### config.mk
export PLATFORM = asap7
export DESIGN_NAME = sap1_controller_sequencer
export DESIGN_NICKNAME = d
export VERILOG_FILES = /design/src/rtl/sap1_controller_sequencer.sv
export SDC_FILE = /design/constraint.sdc
export NUM_CORES = 1
export LEC_CHECK = 0
export BUFFER_PORTS_ARGS = -buffer_cell BUFx2_ASAP7_75t_R
export CORE_AREA = 1.5 1.5 5.6 5.8
export CORNER = WC
export DETAILED_ROUTE_END_ITERATION = 12
export DIE_AREA = 0 0 7.1 7.3
export HOLD_SLACK_MARGIN = 6.0
export PLACE_DENSITY = 0.62
export SLEW_MARGIN = 20
export SYNTH_ARGS = -nofsm -noshare
export SYNTH_HDL_FRONTEND = slang
export SYNTH_SLANG_ARGS = --single-unit
### constraint.sdc
# times in ps, capacitances in fF
create_clock -name clock -period 670 [get_ports clock]
set_input_delay 33.5 -clock clock [delete_from_list [all_inputs] [get_ports clock]]
set_output_delay 33.5 -clock clock [all_outputs]
set_load 2 [all_outputs]
### src/rtl/sap1_controller_sequencer.sv
// sap1_controller_sequencer: SAP-1 T1..T6 ring counter with HALT, decoding T-state and opcode into the control word.
// Define SAP1_CTRL_EARLY_FINISH_EN to skip trailing T-states that carry no control.
module sap1_controller_sequencer (
  input  logic       clock,
  input  logic       reset,
  input  logic [3:0] opcode,
  output logic       cp,
  output logic       ep,
  output logic       lm,
  output logic       ce,
  output logic       li,
  output logic       ei,
  output logic       la,
  output logic       ea,
  output logic       su,
  output logic       eu,
  output logic       lb,
  output logic       lo,
  output logic       halted,
  output logic [5:0] tstate
);
  typedef enum logic [2:0] {T1, T2, T3, T4, T5, T6, HALT} state_t;
  localparam logic [3:0] OP_LDA = 4'b0000;
  localparam logic [3:0] OP_ADD = 4'b0001;
  localparam logic [3:0] OP_SUB = 4'b0010;
  localparam logic [3:0] OP_OUT = 4'b1110;
  localparam logic [3:0] OP_HLT = 4'b1111;
  state_t state_q, state_d;
  logic is_lda, is_arith, is_mem, is_out, is_hlt, is_nop, done;
  assign is_lda   = opcode == OP_LDA;
  assign is_arith = opcode == OP_ADD || opcode == OP_SUB;
  assign is_mem   = is_lda || is_arith;
  assign is_out   = opcode == OP_OUT;
  assign is_hlt   = opcode == OP_HLT;
  assign is_nop   = !is_mem && !is_out && !is_hlt;
`ifdef SAP1_CTRL_EARLY_FINISH_EN
  assign done = (state_q == T3 && is_nop) || (state_q == T4 && is_out) || (state_q == T5 && is_lda);
`else
  assign done = 1'b0;
`endif
  always_ff @(posedge clock or posedge reset) begin
    if (reset) state_q <= T1;
    else       state_q <= state_d;
  end
  always_comb begin
    state_d = HALT;
    case (state_q)
      T1:      state_d = T2;
      T2:      state_d = T3;
      T3:      state_d = done ? T1 : T4;
      T4:      state_d = is_hlt ? HALT : (done ? T1 : T5);
      T5:      state_d = done ? T1 : T6;
      T6:      state_d = T1;
      default: state_d = HALT;
    endcase
  end
  // Moore decode; fetch states ignore opcode, HALT and unused codes drive nothing.
  always_comb begin
    {cp, ep, lm, ce, li, ei, la, ea, su, eu, lb, lo} = '0;
    case (state_q)
      T1: {ep, lm} = 2'b11;
      T2: cp = 1'b1;
      T3: {ce, li} = 2'b11;
      T4: begin
        ei = is_mem;
        lm = is_mem;
        ea = is_out;
        lo = is_out;
      end
      T5: begin
        ce = is_mem;
        la = is_lda;
        lb = is_arith;
      end
      T6: begin
        eu = is_arith;
        la = is_arith;
        su = opcode == OP_SUB;
      end
      default: ;
    endcase
  end
  assign halted = state_q == HALT;
  assign tstate = (state_q == HALT) ? 6'd0 : 6'd1 << state_q;
endmodule
Word-level counts from Yosys, hierarchy flattened --
Index checks and enable logic that the tools add are counted.
Storage, ports and cells: memories 0, logic and storage cells 30, input bits 6, bits in latches 0, ROM bits 0, bits in writable memories 0, register bits 3, output and inout bits 19
Operators by class: reductions and logical operators 4, muxes and demuxes 14, divide/modulo/power cells 0, $mul 0, shift-type cells 1, add/subtract/negate cells 0, bitwise logic cells 0, order comparisons 0, eq/ne operators 10
Operators by type and width (number):
- $pmux 3 s6 | 1
- $eq 3x3->1 const B | 3
- $eq 4x4->1 const B | 2
- $mux 1 | 8
- $eq 3x2->1 const B | 2
- $mux 6 | 1
- $pmux 1 s2 | 3
- $shl 1x3->6 const A | 1
- $eq 4x1->1 const B | 1
- $eq 4x2->1 const B | 1
- $logic_not 4->1 | 1
- $eq 3x1->1 const B | 1
- $logic_not 3->1 | 1
- $logic_or 1x1->1 | 2
- $mux 2 | 1

Depth between registers and ports, before layout --
Gate-level depths: netlist of the first run.
word-level depth 4, mapped depth 6, gate-level depth less buffers 3

Worst setup path after synthesis of the first run --
OpenSTA, ideal clock, no wires.
kind flip-flop to output port, from register state_q[0], to output port lo, path slack 315.4 ps, cell stages (with the launch flop) 6, path buffers 2, arrival 321.1 ps, cell sequence DFFASRHQNx1 > INVx2 > AND3x1 > BUFx6f > AND5x2 > BUFx2
Between the ends: word-level cells in the longest chain between the ends 2
RTL lines:
- start: declaration | line 28 | state_t state_q, state_d;
- start signal: assignment | line 43 | else state_q <= state_d;
- $eq 3x2->1
- $mux 1
- end: declaration | line 18 | output logic lo,
No other way between the ends.

Worst setup path in the final report of the first run --
from register state_q[1], to output port ea
Between the ends: word-level cells in the longest chain between the ends 2
RTL lines:
- $eq 3x2->1 | line 60 | case (state_q)
- $mux 1 | line 60
- end: declaration | line 14 | output logic ea,
No other way between the ends.

==> results by group, run 1 <==
Run status
  – Outcome: finished, final reports clean

STA
  – Rel. slew slack: between 50 and 60%
  – Clock skew: about 1.9 ps
  – Final hold violations: 0
  – Final worst setup slack: between 200 and 300 ps
  – Final setup vio count: 0
  – Worst hold margin: around 19 ps
  – Tmin final: 410 ps
  – RSZ-0062 raised after global routing: no
  – Fin. max-slew vios: 0
  – Fin Setup TNS: 0 ps
  – Crit share post-route: 61.3%
  – Max Fclk: around 2400 MHz
  – Worst-margin pin slew: 135 ps

Pwr
  – P_leak: between 90 and 100 nW
  – Peak VDD IR: between 1 and 1.5 mV
  – Pwr dens: 6080 nW/um2

GRT
  – Global-route wire length before repair: ~200 um
  – Grt total ovfl: 0
  – Tot GR Track Use: around 3.0%
  – Pin count of the biggest net entering global routing: 10
  – Vias in the first global route: about 500

Floorplanning
  – Num rows: 15
  – Ports: 25
  – Core Box Area: 16.4 um2
  – Die ar.: around 52 um2
  – Die X: roughly 7 um
  – Die Span Y: 7.30 um
  – Initial Utilization: between 30% and 40%

Layout
  – Fin area: roughly 7.3 um2
  – Nets: 74
  – Share of layout cells above drive strength 1: between 50% and 60%
  – Commonest cells after routing, fill and taps aside: BUFx2, AND3x1, AND2x2
  – Synthesis-to-finish area growth: 39.6%
  – Largest regs: state_q (3)
  – Commonest non-fill, non-tap cell in the layout: BUFx2
  – Largest register FFs: 3
  – Biggest register: state_q
  – Diode count: 0
  – # fillers: approximately 100

CTS
  – # clock sinks: 3
  – PostCTS Resize Cnt: 0
  – Clock Latency Late Sink: approximately 49 ps
  – Clock tree root buffer cell: BUFx2
  – Clock Pin Slew Worst Setup and Hold Paths: ~14 ps
  – TritonCTS buffer count: 3
  – Htree depth: 1
  – Clock tree buffer depth: 2
  – CTS tree: done

Synthesis
  – Register area share after synthesis: between 20% and 30%
  – Gate Count Post-Synth: 47
  – #FFs+latches synth: 3
  – Post-Syn Area: approximately 5.3 um2
  – Avg Inst Size Synth: around 0.11 um2
  – Distinct cells, synth: 18
  – Synthesis Warnings: 1

Placed design
  – Routability-driven placement congestion ratio: ~0.46
  – Final HPWL DP: around 110 um
  – DP Worst Slack: 314 ps
  – Port-buffer cells: 24
  – DP Area: approximately 7 um2

Job
  – Max-cap violations: 0

Worst setup path
  – Critical Path RT: between 600 and 700 ps
  – Slowest-stage cell, CP: DFFASRHQNx1
  – Critical-path cell list: INVx5 > AND3x1 > AND5x2 > BUFx2
  – Worst-path fanout max: 9
  – Startpoint Class: flip-flop
  – CP endpoint kind: output port
  – Arrival @ worst endpoint: roughly 380 ps
  – Worst stage delay on the critical path: around 140 ps
  – WS Path Type: flip-flop to output port

Route
  – Detailed router's first-iteration violation count: 15
  – DR vias: 483
  – Total wire length: 125 um
  – DRT antenna net count: 0
  – Drt wl/cell: roughly 1.3 um
  – Drc violations: 0
  – Iteration count of the initial detailed-routing pass: 2
  – Via/cell ratio: approximately 5

Min path
  – Worst hold-check path type: input port to asynchronous set/reset pin
kinds of logic after synthesis:
kind of cell / Yosys count / synth area share (%)
flops: 3 / 21.6
compound gates: 7 / 15.0
simple gates: 18 / 34.3
other cells: 1 / 0.831
buf+inv: 17 / 25.2
xor+xnor: 1 / 3.05
cell type report:
type / count / area, um2 / area share (%)
repair buffers: 25 / 1.82 / 24.8
inverters: 6 / 0.335 / 4.56
multi-input cells: 26 / 2.76 / 37.5
clock buffers: 4 / 0.292 / 3.97
tie cells: 3 / 0.131 / 1.79
flip-flops and latches: 3 / 1.14 / 15.5
well taps: 30 / 0.875 / 11.9
Yosys cell counts:
master | count | share of area (%)
AND2x2 | 5 | 8.3
AND3x1 | 7 | 12
AND4x1 | 2 | 3.9
AND5x2 | 1 | 5.5
AO32x1 | 3 | 6.6
AOI21x1 | 2 | 4.4
BUFx2 | 6 | 8.3
BUFx3 | 3 | 5.0
BUFx6f | 2 | 5.5
DFFASRHQNx1 | 3 | 22
INVx1 | 4 | 3.3
INVx2 | 1 | 1.1
INVx5 | 1 | 1.9
NAND2x1 | 1 | 1.7
NOR2x1 | 2 | 3.3
OA21x2 | 2 | 3.9
TIEHIx1 | 1 | 0.83
XOR2x2 | 1 | 3.0
layer usage:
metal  vias up  GRT usage [%]  wire length [um]
M1         186              -                 -
M2         239           5.20                39
M3          38           5.61                58
M4          20          0.811                 8
M5           0           3.56                19
M6           0              0                 0
M7           -              0                 0
worst max-delay path: cells and delay by family, from the launching register on:
kind	cells	cell delay, ps
buffers and inverters	2	57
AND/OR/NAND/NOR	2	130
flip-flops	1	139
where the power goes:
part	internal (mW)	switching (mW)
Combinational	0.0127	0.0133
Sequential	0.00748	0.00453
Clock	0.00462	0.00197
Total	0.0248	0.0198
metrics by stage:
stage / util, % / power [mW] / cells
finish: 44.8 / 0.0447 / 97
global route: 44.8 / 0.0473 / 97
CTS: 44.8 / 0.0453 / 97
detailed placement: 42.6 / 0.0385 / 92
global placement: 42.6 / 0.0384 / 92
floorplan: - / 0.0355 / 49
repair_timing:
action / in CTS / in global routing
hold buffers: 1 / 0
setup buffers: 0 / 0
endpoints found under the hold margin: 3 / 0
worst paths after layout:
check                           startpoint         end  slack (ps)  depth (start not counted)
worst max-delay path            state_q[1]          ea         260                          4
worst min-delay path                 reset  state_q[1]          19                          3
worst max register to register  state_q[1]  state_q[1]         410                          3
worst min register to register  state_q[1]  state_q[2]         130                          1
max in group asynchronous            reset  state_q[0]         637                          3
min in group clock               opcode[2]  state_q[1]          40                          4
(Power assumes the default switching activity.)
==> inputs of run 2 (changes only) <==
- PLACE_DENSITY: 0.62 -> 0.64
- clock period: 670 -> 370 ps (I/O delays scaled with it)
==> run 2 against run 1 <==
  * Flip-flop and latch count is the same
  * Via count decreased by 6.6%
  * Wire length is 8.0% lower
  * Largest cell class unchanged
  * Combinational power is 110% higher
  * Die area unchanged
  * Cell count up 3.1%
  * Largest power group unchanged
  * First-iteration DRC count down 40%
  * Global-route usage fell by 0.24 points
  * Setup slack got worse by 240 ps
  * Core utilization up 1.5 points
  * Hold slack better by 6.3 ps
==> results by group, run 2 (synthesized netlist as in run 1, its figures left out) <==
Worst setup path
  – Critical Path RT: 352 ps (-285 ps)
  – Reg2Reg Setup Slack: 124 ps (-285 ps)
  – RR Startpoint: state_q[1]
  – CP endpoint kind: output port
  – Crit path from: state_q[2]
  – Worst-path fanout max: 6 (-3)
  – Startpoint Class: flip-flop
  – WS Path Type: flip-flop to output port
  – Arrival @ worst endpoint: 337 ps (-40 ps)
  – RR Endpoint: state_q[1]
  – FF-to-FF path depth: 3 (unchanged)

Floorplanning
  – Die X: 7.10 um (unchanged)
  – Die Span Y: 7.30 um (unchanged)
  – Num rows: 15 (unchanged)
  – Die ar.: 51.8 um2 (unchanged)
  – Ports: 25 (unchanged)
  – Core Box Area: 16.4 um2 (unchanged)
  – Initial Utilization: 32.1% (unchanged)

Min path
  – Worst Hold Endpoint: state_q[1]
  – Worst hold-check path type: input port to flip-flop
  – Hold Crit Depth: 4
  – Hold_sp: opcode[2]

CTS
  – TritonCTS buffer count: 3 (unchanged)
  – Clock tree root buffer cell: BUFx2
  – Clock Latency Late Sink: 49 ps (about the same)
  – Clock tree buffer depth: 2 (unchanged)
  – Post-CTS setup buffers: 0 (unchanged)
  – # clock sinks: 3 (unchanged)
  – CTS tree: done
  – Htree depth: 1 (unchanged)
  – Clock Pin Slew Worst Setup and Hold Paths: 14 ps (about the same)

Layout
  – Commonest cells after routing, fill and taps aside: BUFx2, AND3x1, AND2x2
  – # fillers: 111 (+9.9%)
  – Largest register FFs: 3 (unchanged)
  – Nets: 77 (+4.1%)
  – Share of layout cells above drive strength 1: 62.9% (+3.2 points)
  – Synthesis-to-finish area growth: 44.3%
  – Diode count: 0 (unchanged)
  – Commonest non-fill, non-tap cell in the layout: BUFx2
  – Biggest register: state_q
  – Util after Layout: 46.3% (+1.5 points)
  – Largest regs: state_q (3)

STA
  – Rel. slew slack: 77.9% (+20 points)
  – Final setup vio count: 0 (unchanged)
  – Fin. max-slew vios: 0 (unchanged)
  – RSZ-0062 raised after global routing: no
  – Clock skew: 1.87 ps (+0.00332 ps)
  – Final hold violations: 0 (unchanged)
  – Fin Setup TNS: 0 ps (unchanged)
  – Max Fclk: around 2800 MHz
  – Tmin final: between 300 and 400 ps
  – Crit share post-route: between 90% and 100%
  – Worst-margin pin slew: 70.8 ps (-63.8 ps)

Pwr
  – Total power: 0.0834 mW (+86%)
  – Peak VDD IR: 2.63 mV (+120%)
  – P_leak: 94.7 nW (+4.7%)
  – Pwr dens: 11,000 nW/um2 (+80%)

Route
  – Total wire length: 115 um (-8.0%)
  – DRT antenna net count: 0 (unchanged)
  – Drc violations: 0 (unchanged)
  – Via/cell ratio: 4.51 (-9.4%)
  – Drt wl/cell: 1.15 um (-11%)
  – Detailed router's first-iteration violation count: 9 (-6)
  – Iteration count of the initial detailed-routing pass: 2 (unchanged)
  – DR vias: 451 (-6.6%)

Job
  – Max-cap violations: 0 (unchanged)

Placed design
  – Final HPWL DP: 106 um (-2.6%)
  – Routability-driven placement congestion ratio: 0.458 (-0.15%)
  – Port-buffer cells: 24 (unchanged)

GRT
  – Pin count of the biggest net entering global routing: 9 (-1)
  – Global-route wire length before repair: 177 um (-9.7%)
  – Grt total ovfl: 0 (unchanged)
  – Vias in the first global route: 456 (-6.6%)
  – Tot GR Track Use: 2.80% (-0.24 points)

Run status
  – Outcome: finished, final reports clean
[run 2: cell count changes in the layout (fill, tap and decap cells not counted)]
cell / change
AND3x1: -1
BUFx2: +2
AND3x2: +1
BUFx3: +1
[run 2: stage by stage]
step / instances / hold slack, ps / setup WS [ps] / area, um2
finish: 100 / 24.8 / 15.0 / 7.60
global route: 100 / 25.5 / 0.668 / 7.60
floorplan: 49 / 1.21 / 30.4 / 5.35
detailed placement: 94 / 28.5 / 60.5 / 7.13
CTS: 100 / 25.7 / 5.34 / 7.57
global placement: 94 / 28.4 / 61.9 / 7.13
[run 2: how the worst max path moves through the flow]
stage | to | cells after the start
finish | su | 4
global route | su | 4
CTS | su | 4
detailed placement | su | 4
global placement | lo | 4
floorplan | lo | 5
[run 2: per-layer routing]
layer | part of all wire [%] | vias up | track usage (%) | wire length [um]
M1 | - | 192 | - | -
M2 | 37 | 208 | 4.85 | 42
M3 | 43 | 30 | 5.04 | 50
M6 | 0 | 0 | 0 | 0
M5 | 14 | 0 | 3.05 | 16
M7 | 0 | - | 0 | 0
M4 | 5.2 | 21 | 1.05 | 6
[run 2: timing repair]
action,4_1_cts,5_1_grt
endpoints found under the setup margin,0,5
resized for setup,0,2
hold buffers,2,0
endpoints found under the hold margin,3,0
[run 2: layout make-up]
type / count / area (um2) / area share [%]
Clock buffer: 4 / 0.292 / 3.84
Inverter: 6 / 0.335 / 4.41
Multi-Input combinational cell: 26 / 2.77 / 36.5
Sequential cell: 3 / 1.14 / 15.0
Tap cell: 30 / 0.875 / 11.5
Tie cell: 3 / 0.131 / 1.73
Timing Repair Buffer: 28 / 2.06 / 27.1
[run 2: power by group]
part | leakage, nW | switching (mW) | total, mW | internal (mW)
Combinational | 83.2 | 0.0281 | 0.0536 | 0.0254
Sequential | 7.69 | 0.00422 | 0.0178 | 0.0135
Clock | 3.77 | 0.00367 | 0.0120 | 0.00838
[run 2: worst max-delay path, stage by stage, from the launching register on]
cell         delay (ps)
DFFASRHQNx1         111
INVx1                40
AND3x1               54
AND4x1               49
BUFx2                33
==> inputs of run 3 (changes only) <==
- ABC_AREA: not set -> 1
- PLACE_DENSITY: 0.64 -> not set
- PLACE_DENSITY_LB_ADDON: not set -> 0.2
==> run 3 against run 2 <==
  * Wire length increased by 8.7%
  * Core utilization increased by 6.0 points
  * Clock-buffer cell count unchanged
  * Register-to-register slack got worse by 4 ps
  * Critical path depth unchanged
  * Critical endpoint unchanged
  * Final area increased by 13%
  * Via count increased by 6.7%
  * Maximum frequency increased by 0.38%
  * First-iteration DRC count unchanged
==> results by group, run 3 <==
Worst setup path
  – RR Endpoint: state_q[1]
  – Reg2Reg Setup Slack: 121 ps (-4 ps)
  – Critical Path RT: 352 ps (about the same)
  – RR Startpoint: state_q[0]
  – WS Path Type: flip-flop to output port
  – CP endpoint kind: output port
  – Worst-path fanout max: 6 (unchanged)
  – Startpoint Class: flip-flop
  – FF-to-FF path depth: 3 (unchanged)
  – Arrival @ worst endpoint: 335 ps (about the same)

STA
  – Final setup vio count: 0 (unchanged)
  – Crit share post-route: 95.6% (-0.36 points)
  – Final hold violations: 0 (unchanged)
  – Tmin final: 354 ps (-1.34 ps)
  – Worst-margin pin slew: 77.7 ps (+6.92 ps)
  – Fin. max-slew vios: 0 (unchanged)
  – Max Fclk: 2830 MHz (+0.38%)
  – Rel. slew slack: 75.7% (-2.2 points)
  – Final worst setup slack: 16.3 ps (+1.34 ps)
  – Clock skew: 2.84 ps (+0.970 ps)
  – RSZ-0062 raised after global routing: no
  – Worst hold margin: 18.3 ps (-6.50 ps)
  – Fin Setup TNS: 0 ps (unchanged)

GRT
  – Vias in the first global route: 495 (+8.6%)
  – Grt total ovfl: 0 (unchanged)
  – Tot GR Track Use: 3.33% (+0.52 points)
  – Pin count of the biggest net entering global routing: 7 (-2)
  – Global-route wire length before repair: 214 um (+21%)

Floorplanning
  – Die ar.: 51.8 um2 (unchanged)
  – Ports: 25 (unchanged)
  – Initial Utilization: 35.2% (+3.1 points)
  – Die X: 7.10 um (unchanged)
  – Core Box Area: 16.4 um2 (unchanged)
  – Die Span Y: 7.30 um (unchanged)
  – Num rows: 15 (unchanged)

CTS
  – Clock tree root buffer cell: BUFx2
  – Clock Latency Late Sink: 50 ps (about the same)
  – TritonCTS buffer count: 3 (unchanged)
  – CTS tree: done
  – Htree depth: 1 (unchanged)
  – # clock sinks: 3 (unchanged)
  – Clock Pin Slew Worst Setup and Hold Paths: 15 ps (about the same)
  – Clock tree buffer depth: 2 (unchanged)

Route
  – Via/cell ratio: 4.37 (-3.0%)
  – DR top layer: M5
  – Iteration count of the initial detailed-routing pass: 2 (unchanged)
  – Detailed router's first-iteration violation count: 9 (unchanged)
  – Drc violations: 0 (unchanged)
  – Drt wl/cell: 1.14 um (-1.2%)
  – M3 Routed Length: 49 um (-2.0%)
  – DR vias: 481 (+6.7%)
  – M4 wire length: 13 um (+120%)
  – M2 WL: 50 um (+19%)
  – Total wire length: 125 um (+8.7%)
  – DRT antenna net count: 0 (unchanged)

Pwr
  – Seq pwr share: 18.7% (-2.6 points)
  – Switching part of the total power: 47.9% (+4.7 points)
  – Combinational Power Share: 69.2% (+5.0 points)
  – Internal Power: 0.0522 mW (+11%)
  – Peak VDD IR: 3.49 mV (+32%)
  – P_leak: 108 nW (+14%)
  – Switching pwr: 0.0481 mW (+34%)
  – Pwr dens: 11,700 nW/um2 (+6.6%)
  – Clk network pwr share: 12.1% (-2.3 points)

Placed design
  – DP Worst Slack: 58.4 ps (-2.09 ps)
  – Routability-driven placement congestion ratio: 0.480 (+4.8%)
  – Port-buffer cells: 24 (unchanged)
  – Final HPWL DP: 110 um (+4.3%)

Layout
  – Biggest register: state_q
  – Nets: 87 (+13%)
  – Commonest non-fill, non-tap cell in the layout: BUFx2
  – Util after Layout: 52.4% (+6.0 points)
  – Largest register FFs: 3 (unchanged)
  – Diode count: 0 (unchanged)
  – Synthesis-to-finish area growth: 48.7%
  – Share of layout cells above drive strength 1: 58.8% (-4.1 points)
  – Commonest cells after routing, fill and taps aside: BUFx2, NOR2x1, INVx1
  – Largest regs: state_q (3)

Min path
  – Hold Crit Depth: 3 (-1)
  – Hold_sp: opcode[0]
  – Worst Hold Endpoint: state_q[1]
  – Worst hold-check path type: input port to flip-flop

Synthesis
  – Async set-reset flop share out of synthesis: 100% (unchanged)
  – Ys flop type: DFFASRHQNx1
  – Most frequent cell after synthesis: NOR2x1
  – Avg Inst Size Synth: 0.113 um2 (+1.1%)
  – #FFs+latches synth: 3 (unchanged)
  – Register area share after synthesis: 19.7% (-1.9 points)
  – Distinct cells, synth: 19 (+1)
  – Post-synth top area share: 19.7% (-1.9 points)
  – Gate Count Post-Synth: 51 (+8.5%)
  – Ranking of synthesized cells by area: DFFASRHQNx1, NOR2x1, OAI21x1
  – Synth area leader: DFFASRHQNx1
  – Synth cell count leaders: NOR2x1, INVx1, OAI21x1
  – Post-Syn Area: 5.77 um2 (+9.7%)
  – Synthesis Warnings: 1 (unchanged)

Run status
  – Outcome: finished, final reports clean

Job
  – Max-cap violations: 0 (unchanged)
[run 3: cell types whose count changed in the layout (fill, tap and decap cells not counted), sizes merged, moves of 2 or more]
| cell | change |
|---|---|
| AND2 | -3 |
| OR3 | +2 |
| INV | +5 |
| AND4 | -2 |
| AO32 | -3 |
| OAI21 | +5 |
| NOR2 | +6 |
[run 3: power by group through the flow]
stage / clock, mW / combinational, mW / sequential, mW
after floorplan: 0 / 0.0508 / 0.0222
after global placement: 0 / 0.0699 / 0.0188
after detailed placement: 0 / 0.0699 / 0.0189
after CTS: 0.0125 / 0.0706 / 0.0189
after global routing: 0.0131 / 0.0734 / 0.0192
final: 0.0122 / 0.0695 / 0.0188
[run 3: timing repair]
action | CTS | global route
hold buffers | 2 | 0
pin swaps | 0 | 0
endpoints found under the setup margin | 1 | 2
gates resized for setup | 1 | 1
endpoints found under the hold margin | 3 | 0
setup buffers | 0 | 0
[run 3: worst max-delay path, cell delays in order (launching register included)]
cell,delay (ps)
DFFASRHQNx1,100
BUFx2,52
AND3x2,59
AND3x4,42
BUFx2,31
[run 3: cell type report]
| cell class | instances | area, um2 |
|---|---|---|
| Tap cell | 30 | 0.875 |
| Tie cell | 3 | 0.131 |
| Sequential cell | 3 | 1.14 |
| Inverter | 11 | 0.671 |
| Clock buffer | 4 | 0.292 |
| Multi-Input combinational cell | 30 | 3.37 |
| Timing Repair Buffer | 29 | 2.11 |
| Fill cell | 111 | 7.81 |
[run 3: kinds of logic (layout without fill, tap and decap cells)]
family | Yosys count | after routing | synth area share, %
flip-flops | 3 | 3 | 19.7
AND/OR/NAND/NOR | 21 | 21 | 40.7
buffers and inverters | 17 | 44 | 21.7
AO/OA/AOI/OAI | 9 | 9 | 17.2
other | 1 | 3 | 0.758
[run 3: metal layers]
layer  vias up  GRT usage, %
M1         207             -
M2         234          6.88
M3          28          5.36
M4          12          1.95
M5           0          2.37
M6           0             0
M7           -             0
[run 3: worst max path at each step]
stage                    start  to  slack, ps  cells after the start
global placement    state_q[2]  su         58                      4
CTS                 state_q[0]  lo          7                      4
floorplan           state_q[0]  lo         49                      5
detailed placement  state_q[1]  su         58                      4
finish              state_q[1]  su         16                      4
global route        state_q[2]  su          3                      4
[run 3: metrics by stage]
stage / cells / cell area (um2) / power [mW]
after detailed placement: 104 / 8.12 / 0.0888
after global placement: 104 / 8.12 / 0.0887
after global routing: 110 / 8.59 / 0.106
after floorplan: 53 / 5.86 / 0.0730
final: 110 / 8.59 / 0.100
after CTS: 110 / 8.57 / 0.102
